**config.mk**
```make
export PLATFORM = asap7
export DESIGN_NAME = mcyc_mem_if
export DESIGN_NICKNAME = d
export VERILOG_FILES = /design/src/rtl/mcyc_mem_if.sv
export SDC_FILE = /design/constraint.sdc
export NUM_CORES = 1
export LEC_CHECK = 0
export ABC_AREA = 1
export BUFFER_PORTS_ARGS = -buffer_cell BUFx2_ASAP7_75t_R
export CELL_PAD_IN_SITES_DETAIL_PLACEMENT = 0
export CELL_PAD_IN_SITES_GLOBAL_PLACEMENT = 2
export CORE_MARGIN = 0.75
export CORE_UTILIZATION = 35
export CORNER = TC
export CTS_CLUSTER_SIZE = 16
export DETAILED_ROUTE_END_ITERATION = 12
export PLACE_DENSITY_LB_ADDON = 0.1
export SLEW_MARGIN = 20
export SYNTH_ARGS = -nofsm -noshare
export SYNTH_HDL_FRONTEND = slang
export SYNTH_SLANG_ARGS = --single-unit
export TNS_END_PERCENT = 30
```
**constraint.sdc**
```tcl
# times in ps, capacitances in fF
create_clock -name clk -period 502 [get_ports clk]
set_clock_uncertainty 20 [all_clocks]
set_input_delay 100.4 -clock clk [delete_from_list [all_inputs] [get_ports clk]]
set_output_delay 100.4 -clock clk [all_outputs]
set_load 2 [all_outputs]
```
**src/rtl/mcyc_mem_if.sv**
```systemverilog
// Memory access unit for the multicycle RISC-V core: loads with lane extraction
// and extension, word stores, and sub-word stores as SRAM read-modify-write.
module mcyc_mem_if #(
  parameter int ADDR_W = 10
) (
  input  logic              clk,
  input  logic              rst,
  input  logic              req,
  input  logic              we,
  input  logic [31:0]       addr,
  input  logic [31:0]       wd,
  input  logic [2:0]        dt,
  output logic [31:0]       rdata,
  output logic              done,
  output logic              busy,
  output logic              err,
  output logic              mem_req,
  output logic              mem_we,
  output logic [ADDR_W-1:0] mem_addr,
  output logic [31:0]       mem_wdata,
  input  logic [31:0]       mem_rdata,
  input  logic              mem_ack
);

  // Handshake: mem_req rises with entry into an access state and holds, with
  // mem_we/mem_addr/mem_wdata stable, until the edge that samples mem_ack=1;
  // each such edge completes exactly one SRAM access.
  typedef enum logic [2:0] {
    S_IDLE   = 3'd0,
    S_RD     = 3'd1,
    S_WR     = 3'd2,
    S_RMW_RD = 3'd3,
    S_RMW_WR = 3'd4,
    S_DONE   = 3'd5
  } state_t;

  state_t      state;
  logic [1:0]  lane_r;
  logic [2:0]  dt_r;
  logic [15:0] wd_lo_r;

  logic        illegal;
  logic [7:0]  rd_byte;
  logic [15:0] rd_half;
  logic [31:0] load_val;
  logic [31:0] merged;

  logic unused_addr_hi;
  assign unused_addr_hi = ^addr[31:ADDR_W+2];

  always_comb begin
    illegal = 1'b0;
    case (dt)
      3'b000:  illegal = 1'b0;
      3'b001:  illegal = addr[0];
      3'b010:  illegal = (addr[1:0] != 2'b00);
      3'b100:  illegal = we;
      3'b101:  illegal = we | addr[0];
      default: illegal = 1'b1;
    endcase
  end

  always_comb begin
    rd_byte = mem_rdata[7:0];
    case (lane_r)
      2'd0:    rd_byte = mem_rdata[7:0];
      2'd1:    rd_byte = mem_rdata[15:8];
      2'd2:    rd_byte = mem_rdata[23:16];
      default: rd_byte = mem_rdata[31:24];
    endcase
    rd_half = lane_r[1] ? mem_rdata[31:16] : mem_rdata[15:0];
    case (dt_r)
      3'b000:  load_val = {{24{rd_byte[7]}}, rd_byte};
      3'b100:  load_val = {24'd0, rd_byte};
      3'b001:  load_val = {{16{rd_half[15]}}, rd_half};
      3'b101:  load_val = {16'd0, rd_half};
      default: load_val = mem_rdata;
    endcase
  end

  // Only byte and half stores reach the merge; dt_r[1:0]=00 selects byte.
  always_comb begin
    merged = mem_rdata;
    if (dt_r[1:0] == 2'b00) begin
      case (lane_r)
        2'd0:    merged[7:0]   = wd_lo_r[7:0];
        2'd1:    merged[15:8]  = wd_lo_r[7:0];
        2'd2:    merged[23:16] = wd_lo_r[7:0];
        default: merged[31:24] = wd_lo_r[7:0];
      endcase
    end else if (lane_r[1]) begin
      merged[31:16] = wd_lo_r;
    end else begin
      merged[15:0] = wd_lo_r;
    end
  end

  always_ff @(posedge clk or posedge rst) begin
    if (rst) begin
      state     <= S_IDLE;
      lane_r    <= 2'd0;
      dt_r      <= 3'd0;
      wd_lo_r   <= 16'd0;
      rdata     <= 32'd0;
      done      <= 1'b0;
      busy      <= 1'b0;
      err       <= 1'b0;
      mem_req   <= 1'b0;
      mem_we    <= 1'b0;
      mem_addr  <= '0;
      mem_wdata <= 32'd0;
    end else begin
      done <= 1'b0;
      err  <= 1'b0;
      case (state)
        S_IDLE: begin
          if (req) begin
            lane_r   <= addr[1:0];
            dt_r     <= dt;
            wd_lo_r  <= wd[15:0];
            mem_addr <= addr[ADDR_W+1:2];
            busy     <= 1'b1;
            if (illegal) begin
              state <= S_DONE;
              done  <= 1'b1;
              err   <= 1'b1;
            end else if (!we) begin
              state   <= S_RD;
              mem_req <= 1'b1;
              mem_we  <= 1'b0;
            end else if (dt[1:0] == 2'b10) begin
              state     <= S_WR;
              mem_req   <= 1'b1;
              mem_we    <= 1'b1;
              mem_wdata <= wd;
            end else begin
              state   <= S_RMW_RD;
              mem_req <= 1'b1;
              mem_we  <= 1'b0;
            end
          end
        end
        S_RD: begin
          if (mem_ack) begin
            rdata   <= load_val;
            mem_req <= 1'b0;
            state   <= S_DONE;
            done    <= 1'b1;
          end
        end
        // The write half of RMW keeps mem_req high but is a fresh access.
        S_RMW_RD: begin
          if (mem_ack) begin
            mem_wdata <= merged;
            mem_we    <= 1'b1;
            state     <= S_RMW_WR;
          end
        end
        S_WR, S_RMW_WR: begin
          if (mem_ack) begin
            mem_req <= 1'b0;
            mem_we  <= 1'b0;
            state   <= S_DONE;
            done    <= 1'b1;
          end
        end
        S_DONE: begin
          state <= S_IDLE;
          busy  <= 1'b0;
        end
        default: begin
          state   <= S_IDLE;
          busy    <= 1'b0;
          mem_req <= 1'b0;
          mem_we  <= 1'b0;
        end
      endcase
    end
  end

endmodule

```
==> summary.txt, run 1 <==
DP Wirelength = 2060 um
FF-to-FF Start = dt_r[1]$_DFFE_PP0P_
syn avg cell area = 0.129 sq um
pin count of the biggest net entering global routing = 63
clk slew on worst S/H paths = 32 ps
Adder-Cell Fraction of Synth Area = 0
Initial DRC Count = 172
synth top area cells = DFFASRHQNx1 38%, OAI21x1 16%, NOR2x1 7.8%, AOI21x1 7.2%, INVx1 5.0%
Post-DRT Antenna Nets = 0
worst-skew pair later-pin latency = 69 ps
Tmin final = 406 ps
Worst EP required = 544 ps
area grow syn2layout = 18.6%
Inst Count DP = 1,147
clk root buf = BUFx4
cell count after synthesis = 794
Cell Area, Synth = 103 sq um
M2 wire length = 1110 um
sequential area share after synthesis = 0.380
Die Ht = 18.6 um
worst-margin pin slew = 233 ps
CP arrival = 448 ps
Ports = 183
CTS buffer count = 9
top post-synthesis cells by count = 145 x OAI21x1, 117 x INVx1, 103 x DFFASRHQNx1
share of layout cells above drive strength 1 = 0.263
register area = 39.0 sq um
RSZ-0062 raised after global routing = no
Die X = 18.6 um
Worst path slowest cell = OAI21x1
final hold violations = 0
xor/xnor share of the synthesized area = 0.00156
Synth Register Bits = 103
Setup TNS Final = 0 ps
number of diodes = 0
fmax = 2460 MHz
Power per Cell Area = 13,000 nW/um^2
Setup crit end kind = flip-flop
GRT overflow = 0
Synth cell types = 26
Max-slew headroom = 0.271
Worst Reg-to-Reg Cells = 7
final period utilization = 0.808
Critical Path Fanout Max = 16
synth warn = 1
Sink Count = 103
post-synthesis simple-gate area fraction = 0.186
Longest Clk Path Bufs = 2
Port Buffers = 162
Setup Crit Path Kind = reg2reg
Worst VDD drop = 0.00312 V
M3 WL = 1300 um
multi-input logic area = 53.8 sq um
vias in the first global route = 7,228
first-pass GRT wire length = 4090 um
Post-CTS Setup Bufs = 0
class of the worst hold path = in2async
R2R Setup Slk = 96 ps
slowest cell delay on critical path = 87 ps
crit start category = flip-flop
most frequent cell after synthesis = OAI21x1
largest family of logic cells by synthesized area = compound AO/OA/AOI/OAI gates
cts hold-fix bufs = 0
CP most frequent cell = OAI21x1
final wirelength = 2660 um
status = finished, final reports clean
Static Leak = 77.0 nW
Max-Cap Viols = 0
Vias = 7,748
ys flop type = DFFASRHQNx1
WL per Instance = 2.29 um
dominant cell type by area after synthesis = DFFASRHQNx1
WL M4 = 180 um
asr flop ratio synth = 1.00
final std cells w/o fill = 1,163
Max Slew Vio Count = 0
via/cell ratio = 6.66
final setup fails = 0
clock tree from TritonCTS = done
GRT Util Overall = 0.0953
Die Area = 347 sq um
Critical Path, Cell by Cell = BUFx3 > NAND2x1 > NOR2x1 > INVx2 > OAI21x1 > OAI21x1 > AOI21x1
H-tree depth = 3
post_cts resized = 0
drc violations = 0
Fillers = 1,677
std cell rows = 63
Layout Nets = 1,136
DRT Pass-1 Iters = 4
Final GP Congestion = 0.554
Synth top area share = 0.380
core area = 291 sq um
initial core utilization = 0.353
Reg-to-Reg End = rdata[18]$_DFFE_PP0P_
compound-gate portion of the synthesized area = 0.336
==> metrics by stage <==
step	hold slack, ps	setup WS [ps]	area (sq um)	power, mW	util
2_1_floorplan	34.8	108	107	1.26	-
3_3_place_gp	37.1	102	120	1.45	0.412
3_5_place_dp	37.8	102	120	1.46	0.412
4_1_cts	26.9	97.5	122	1.60	0.418
5_1_grt	23.4	78.8	122	1.67	0.418
6_report	26.5	96.3	122	1.59	0.418
==> sequential cells by signal, summed over array words and instances (netlist names) <==
name / cells
lane_r: 2
busy: 1
state: 3
rdata: 32
mem_we: 1
wd_lo_r: 16
mem_req: 1
mem_wdata: 32
mem_addr: 10
done: 1
err: 1
dt_r: 3
==> cells in the final DEF, fill, tap and decap left out, drive strengths merged <==
| master | n |
|---|---|
| BUF | 187 |
| OAI21 | 145 |
| INV | 129 |
| DFFASRHQN | 103 |
| TIEHI | 103 |
| NOR2 | 94 |
| AOI21 | 63 |
| AND2 | 56 |
| AO21 | 47 |
| NAND2 | 36 |
| AND3 | 26 |
| OAI22 | 22 |
| OA21 | 11 |
| AOI211 | 8 |
| AOI22 | 2 |
| XOR2 | 1 |
| OR2 | 1 |
| AO22 | 1 |
| NOR3 | 1 |
| OR3 | 1 |
==> worst max-delay path, delay by kind of cell (launching register included) <==
family / cells / cell delay (ps)
AO/OA/AOI/OAI: 3 / 134
buffers and inverters: 2 / 71
flip-flops: 1 / 60
AND/OR/NAND/NOR: 2 / 103
==> worst max path at each step <==
stage | start | to | slack, ps | depth (start not counted)
4_1_cts | dt_r[1]$_DFFE_PP0P_ | rdata[18]$_DFFE_PP0P_ | 98 | 7
3_3_place_gp | dt_r[1]$_DFFE_PP0P_ | rdata[16]$_DFFE_PP0P_ | 102 | 7
5_1_grt | dt_r[1]$_DFFE_PP0P_ | rdata[16]$_DFFE_PP0P_ | 79 | 7
3_5_place_dp | dt_r[1]$_DFFE_PP0P_ | rdata[20]$_DFFE_PP0P_ | 102 | 7
2_1_floorplan | rst | busy$_DFFE_PP0P_ | 108 | 1
6_report | dt_r[1]$_DFFE_PP0P_ | rdata[18]$_DFFE_PP0P_ | 96 | 7
==> power by group <==
part           internal, mW  switching (mW)
Combinational         0.360           0.609
Clock                0.0597          0.0901
Sequential            0.403          0.0652
Total                 0.823           0.764
==> layout make-up <==
cell class,instances,area share
sequential,103,0.321
tap,126,0.0302
inverter,125,0.0461
clock buffer,12,0.0121
tie,103,0.0370
clock inverter,4,0.00359
timing repair buffer,175,0.109
multi-input combinational,515,0.442
==> cell families after synthesis <==
kind of cell	count (synthesis)
xor gates and xnor gates	1
AOI/OAI and AO/OA	299
DFF	103
buffers and inverters	175
and+or+nand+nor	215
other	1
==> per-layer routing <==
metal	vias to the layer above	GRT usage	part of all wire
M7	-	0	0
M6	0	0	0
M5	0	0.0188	0.027
M4	88	0.0267	0.068
M3	351	0.191	0.49
M2	4367	0.229	0.42
M1	2942	-	-
Note: power is estimated with default switching activity, not from simulation.
==> inputs of run 2 (changes only) <==
==> constraint.sdc (replaced) <==
# times in ps, capacitances in fF
create_clock -name clk -period 380 [get_ports clk]
set_clock_uncertainty 20 [all_clocks]
set_input_delay 76 -clock clk [delete_from_list [all_inputs] [get_ports clk]]
set_output_delay 76 -clock clk [all_outputs]
set_load 2 [all_outputs]
==> run 2 against run 1 <==
  * Sequential cell count unchanged
  * Total power increased by 33%
  * Die area unchanged
  * Global-route usage increased by 0.17 points
  * Setup slack got worse by 57 ps
  * Wire length increased by 2.6%
  * First-iteration DRC count decreased by 17%
  * Non-clock buffer count increased by 18
  * Cell count increased by 1.5%
  * Sequential power increased by 32%
  * Final area increased by 1.6%
  * Critical path type unchanged
==> summary.txt, run 2 (synthesis results as in run 1) <==
Static Leak = 79.9 nW (+3.8%)
worst-skew pair later-pin latency = 70 ps (+2 ps)
drc violations = 0 (unchanged)
Port Buffers = 162 (unchanged)
most common cell after layout, fill and taps aside = BUFx2
WL per Instance = 2.31 um (+0.99%)
CTS buffer count = 9 (unchanged)
final period utilization = 0.895 (+0.0872)
Max-slew headroom = 0.459 (+0.188)
Layout Nets = 1,154 (+1.6%)
H-tree depth = 3 (unchanged)
Post-DRT Antenna Nets = 0 (unchanged)
Die X = 18.6 um (unchanged)
GRT overflow = 0 (unchanged)
CP arrival = 369 ps (-79 ps)
Inst Count DP = 1,161 (+1.2%)
Max Slew Vio Count = 0 (unchanged)
worst-margin pin slew = 173 ps (-60.1 ps)
Vias = 7,799 (+0.66%)
CP most frequent cell = OAI21x1
Setup TNS Final = 0 ps (unchanged)
Power per Cell Area = 17,100 nW/um^2 (+31%)
Worst VDD drop = 0.00415 V (+33%)
Fillers = 1,648 (-1.7%)
clk root buf = BUFx4
DP Wirelength = 2120 um (+3.1%)
Buf+Inv Stages, Crit Path = 2 (unchanged)
Critical Path, Cell by Cell = AND3x1 > INVx2 > AOI21x1 > BUFx6f > OAI21x1 > OAI21x1
slowest cell delay on critical path = 88 ps (about the same)
Tmin final = 340 ps (-65.5 ps)
Crit path max-delay family = flip-flops
Sink Count = 103 (unchanged)
fin area = 124 sq um (+1.6%)
via/cell ratio = 6.60 (-0.88%)
final setup fails = 0 (unchanged)
area grow syn2layout = 20.5%
DRT Pass-1 Iters = 4 (unchanged)
final wirelength = 2730 um (+2.6%)
Die Ht = 18.6 um (unchanged)
final std cells w/o fill = 1,181 (+1.5%)
first-pass GRT wire length = 4130 um (+1.1%)
most frequent cells in the layout = 167 x BUFx2, 145 x OAI21x1, 116 x INVx1
Setup Crit Path Kind = reg2reg
pin count of the biggest net entering global routing = 52 (-17%)
fmax = 2940 MHz (+19%)
worst hold slack = 4.73 ps (-21.7 ps)
std cell rows = 63 (unchanged)
Ports = 183 (unchanged)
RSZ-0062 raised after global routing = no
crit start category = flip-flop
Setup crit end kind = flip-flop
Final GP Congestion = 0.557 (+0.69%)
Longest Clk Path Bufs = 2 (unchanged)
final hold violations = 0 (unchanged)
clock tree from TritonCTS = done
R2R Setup Slk = 40 ps (-57 ps)
initial core utilization = 0.353 (unchanged)
core area = 291 sq um (unchanged)
Critical Path Fanout Max = 33 (+17)
class of the worst hold path = in2reg
Max-Cap Viols = 0 (unchanged)
Worst EP required = 409 ps (-135 ps)
biggest regs = mem_wdata x32, rdata x32, wd_lo_r x16
share of layout cells above drive strength 1 = 0.276 (+0.0126)
final design utilization = 0.425 (+0.00671)
status = finished, final reports clean
Post-DP Area = 121 sq um (+1.3%)
number of diodes = 0 (unchanged)
Post-CTS Setup Bufs = 0 (unchanged)
Initial DRC Count = 142 (-17%)
clk slew on worst S/H paths = 36 ps (+3 ps)
vias in the first global route = 7,357 (+1.8%)
Die Area = 347 sq um (unchanged)
GRT Util Overall = 0.0970 (+0.00171)
Worst path slowest cell = DFFASRHQNx1
## run 2: final timing paths
check                                          start                   endpoint  cells past startpoint
worst min register to register      busy$_DFFE_PP0P_           busy$_DFFE_PP0P_                      1
worst max-delay path            state[1]$_DFFE_PP0P_  mem_wdata[28]$_DFFE_PP0P_                      6
worst min-delay path                          wd[16]  mem_wdata[16]$_DFFE_PP0P_                      3
worst max register to register  state[1]$_DFFE_PP0P_  mem_wdata[28]$_DFFE_PP0P_                      6
min in group asynchronous                        rst         mem_we$_DFFE_PP0P_                      3
max in group asynchronous                        rst      rdata[22]$_DFFE_PP0P_                      4
## run 2: cell type report
class | instances | area (sq um) | share of cell area
timing repair buffer | 193 | 15.1 | 0.122
clock buffer | 12 | 1.34 | 0.0108
multi-input combinational | 515 | 53.8 | 0.435
tie | 103 | 4.51 | 0.0364
inverter | 125 | 5.61 | 0.0454
clock inverter | 4 | 0.656 | 0.00530
tap | 126 | 3.67 | 0.0297
sequential | 103 | 39.0 | 0.316
## run 2: stage by stage
step           total power [mW]  worst slack, ps
6_report                   2.11             39.8
5_1_grt                    2.21             23.3
3_3_place_gp               1.94             48.4
4_1_cts                    2.13             42.6
2_1_floorplan              1.67             10.2
3_5_place_dp               1.94             46.6
## run 2: routing by layer
| metal | routed length, um | track usage | part of all wire | up-vias |
|---|---|---|---|---|
| M6 | 0 | 0 | 0 | 0 |
| M5 | 65 | 0.0179 | 0.024 | 0 |
| M4 | 166 | 0.0265 | 0.061 | 88 |
| M2 | 1170 | 0.234 | 0.43 | 4411 |
| M7 | 0 | 0 | 0 | - |
| M3 | 1330 | 0.195 | 0.49 | 322 |
| M1 | - | - | - | 2978 |
## run 2: timing repair
item	in CTS	in global routing
resized for setup	0	0
hold endpoints to repair	1	3
hold buffers	1	3
## run 2: power breakdown
part / switching (mW) / leakage, nW / total (mW) / internal [mW]
combinational: 0.814 / 60.0 / 1.30 / 0.491
sequential: 0.0840 / 17.7 / 0.617 / 0.533
clock: 0.121 / 2.20 / 0.192 / 0.0707
total: 1.02 / 79.9 / 2.11 / 1.09
## run 2: worst min-delay path, stage by stage
cell	delay, ps
BUFx2	16
OAI22x1	13
OAI21x1	10
==> inputs of run 3 (changes only) <==
--- a/config.mk
+++ b/config.mk
@@ -7,10 +7,8 @@
 export LEC_CHECK = 0
 export ABC_AREA = 1
 export BUFFER_PORTS_ARGS = -buffer_cell BUFx2_ASAP7_75t_R
-export CELL_PAD_IN_SITES_DETAIL_PLACEMENT = 0
-export CELL_PAD_IN_SITES_GLOBAL_PLACEMENT = 2
 export CORE_MARGIN = 0.75
-export CORE_UTILIZATION = 35
+export CORE_UTILIZATION = 56
 export CORNER = TC
 export CTS_CLUSTER_SIZE = 16
 export DETAILED_ROUTE_END_ITERATION = 12
==> run 3 against run 2 <==
  * Utilization rose by 26 points
  * Fmax down 1.9%
  * Register-to-register slack got worse by 7 ps
  * Sequential power up 0.6%
  * Final area is 1.3% lower
  * Clock-buffer cell count grew 1
  * Critical endpoint is now rdata[24]$_DFFE_PP0P_
  * Combinational power barely moved
  * Non-clock buffer count is 6 lower
  * Wire length down 16%
  * Critical path depth unchanged
  * Total power is 1.1% lower
  * Largest power group unchanged
  * Clock power shrank 7%
==> summary.txt, run 3 (synthesis results as in run 1) <==
fin area = 122 sq um (-1.3%)
Reg-to-Reg End = rdata[24]$_DFFE_PP0P_
drc violations = 0 (unchanged)
worst-skew pair later-pin latency = 68 ps (-3 ps)
crit start category = flip-flop
first-pass GRT wire length = 3600 um (-13%)
clk root buf = BUFx4
Max-Cap Viols = 0 (unchanged)
number of diodes = 0 (unchanged)
DRT Pass-1 Iters = 3 (-1)
hold path start = wd[16]
Tmin final = 347 ps (+6.66 ps)
slowest cell delay on critical path = 104 ps (+17 ps)
final hold violations = 0 (unchanged)
Die Area = 226 sq um (-35%)
Sw Ratio = 0.475 (-0.00773)
pin count of the biggest net entering global routing = 50 (-3.8%)
Static Leak = 79.3 nW (-0.72%)
Die Ht = 15.0 um (-19%)
Hold Path Depth = 3 (unchanged)
RSZ-0062 raised after global routing = no
Comb power frac = 0.617 (about the same)
core area = 179 sq um (-39%)
worst-margin pin slew = 183 ps (+9.56 ps)
CP Depth = 6 (unchanged)
final setup fails = 0 (unchanged)
post_cts resized = 0 (unchanged)
internal power = 1.10 mW (+0.33%)
Buf+Inv Stages, Crit Path = 0 (-2)
GRT Util Overall = 0.125 (+0.0277)
Inst Count DP = 1,131 (-2.6%)
H-tree depth = 3 (unchanged)
cts hold-fix bufs = 0 (-1)
Die X = 15.0 um (-19%)
share of layout cells above drive strength 1 = 0.271 (-0.00484)
DP Wirelength = 1820 um (-14%)
class of the worst hold path = in2reg
Setup TNS Final = 0 ps (unchanged)
Post-CTS Setup Bufs = 0 (unchanged)
Max Slew Vio Count = 0 (unchanged)
Final GP Congestion = 0.592 (+6.2%)
Max-slew headroom = 0.429 (-0.0299)
Setup Crit Path Kind = reg2reg
Sink Count = 103 (unchanged)
initial core utilization = 0.575 (+0.222)
CP most frequent cell = OAI21x1
Post-DP Area = 120 sq um (-0.82%)
Vias = 7,777 (-0.28%)
most common cell after layout, fill and taps aside = BUFx2
Critical Path, Cell by Cell = NAND2x1 > OAI21x1 > NAND2x1 > OAI21x1 > OAI21x1 > AOI21x1
CTS buffer count = 9 (unchanged)
status = finished, final reports clean
final wirelength = 2290 um (-16%)
worst hold slack = 9.00 ps (+4.27 ps)
Worst path slowest cell = DFFASRHQNx1
clock tree from TritonCTS = done
biggest regs = mem_wdata x32, rdata x32, wd_lo_r x16
Critical Path Fanout Max = 16 (-52%)
Hold Crit Endpoint = mem_wdata[16]$_DFFE_PP0P_
Crit path max-delay family = compound AO/OA/AOI/OAI gates
Clk pwr share = 0.086 (-0.005)
Longest Clk Path Bufs = 2 (unchanged)
total power = 2.09 mW (-1.1%)
Worst Reg-to-Reg Cells = 6 (unchanged)
final period utilization = 0.913 (+0.0175)
Switch Pwr = 0.991 mW (-2.7%)
Sequential Power Share = 0.297 (+0.005)
CP arrival = 385 ps (+16 ps)
Worst VDD drop = 0.00428 V (+3.1%)
fmax = 2880 MHz (-1.9%)
R2R Setup Slk = 33 ps (-7 ps)
final std cells w/o fill = 1,146 (-3.0%)
Post-DRT Antenna Nets = 0 (unchanged)
via/cell ratio = 6.79 (+2.8%)
most frequent cells in the layout = 163 x BUFx2, 145 x OAI21x1, 116 x INVx1
std cell rows = 49 (-22%)
Initial DRC Count = 135 (-4.9%)
Layout Nets = 1,148 (-0.52%)
Port Buffers = 162 (unchanged)
Power per Cell Area = 17,100 nW/um^2 (+0.13%)
clk slew on worst S/H paths = 32 ps (-4 ps)
Setup crit end kind = flip-flop
area grow syn2layout = 19.0%
Ports = 183 (unchanged)
Worst EP required = 418 ps (+9 ps)
GRT overflow = 0 (unchanged)
WL per Instance = 1.99 um (-14%)
FF-to-FF Start = lane_r[1]$_DFFE_PP0P_
vias in the first global route = 7,205 (-2.1%)
==> run 3: changes by cell type in the layout (fill, tap and decap cells not counted), sizes merged <==
cell,previous run,this run
CKINVDC,1,0
BUF,205,200
INV,128,127
==> run 3: how the worst max path moves through the flow <==
stage / start / to / slack [ps]
after global placement: lane_r[1]$_DFFE_PP0P_ / mem_wdata[15]$_DFFE_PP0P_ / 41
after global routing: lane_r[1]$_DFFE_PP0P_ / rdata[24]$_DFFE_PP0P_ / 24
after floorplan: rst / busy$_DFFE_PP0P_ / 10
final: lane_r[1]$_DFFE_PP0P_ / rdata[24]$_DFFE_PP0P_ / 33
after detailed placement: lane_r[1]$_DFFE_PP0P_ / mem_wdata[14]$_DFFE_PP0P_ / 39
after CTS: lane_r[1]$_DFFE_PP0P_ / rdata[24]$_DFFE_PP0P_ / 39
==> run 3: power by group through the flow <==
stage	logic [mW]	registers, mW	clock network [mW]
floorplan	1.05	0.615	0
global placement	1.28	0.630	0
detailed placement	1.29	0.632	0
CTS	1.29	0.622	0.181
global route	1.35	0.630	0.190
finish	1.29	0.621	0.179
==> run 3: stage by stage <==
stage	setup slack, ps	utilization
global placement	41.0	0.674
global route	24.2	0.684
finish	33.1	0.684
floorplan	10.2	-
detailed placement	38.7	0.674
CTS	39.1	0.684
==> run 3: worst min-delay path, stage by stage <==
cell and delay (ps):
BUFx2 16, OAI22x1 14, OAI21x1 10
==> run 3: per-layer routing <==
metal | up-vias | track usage | routed length, um
M1 | 2965 | - | -
M2 | 4244 | 0.281 | 817
M3 | 469 | 0.261 | 1160
M4 | 99 | 0.0318 | 228
M5 | 0 | 0.0359 | 81
M6 | 0 | 0 | 0
M7 | - | 0 | 0
==> run 3: final cells by class <==
type | instances | area, sq um
tie | 103 | 4.51
inverter | 125 | 5.61
multi-input combinational | 515 | 53.8
clock buffer | 13 | 1.55
sequential | 103 | 39.0
tap | 98 | 2.86
clock inverter | 2 | 0.160
fill | 1040 | 56.4
timing repair buffer | 187 | 14.6
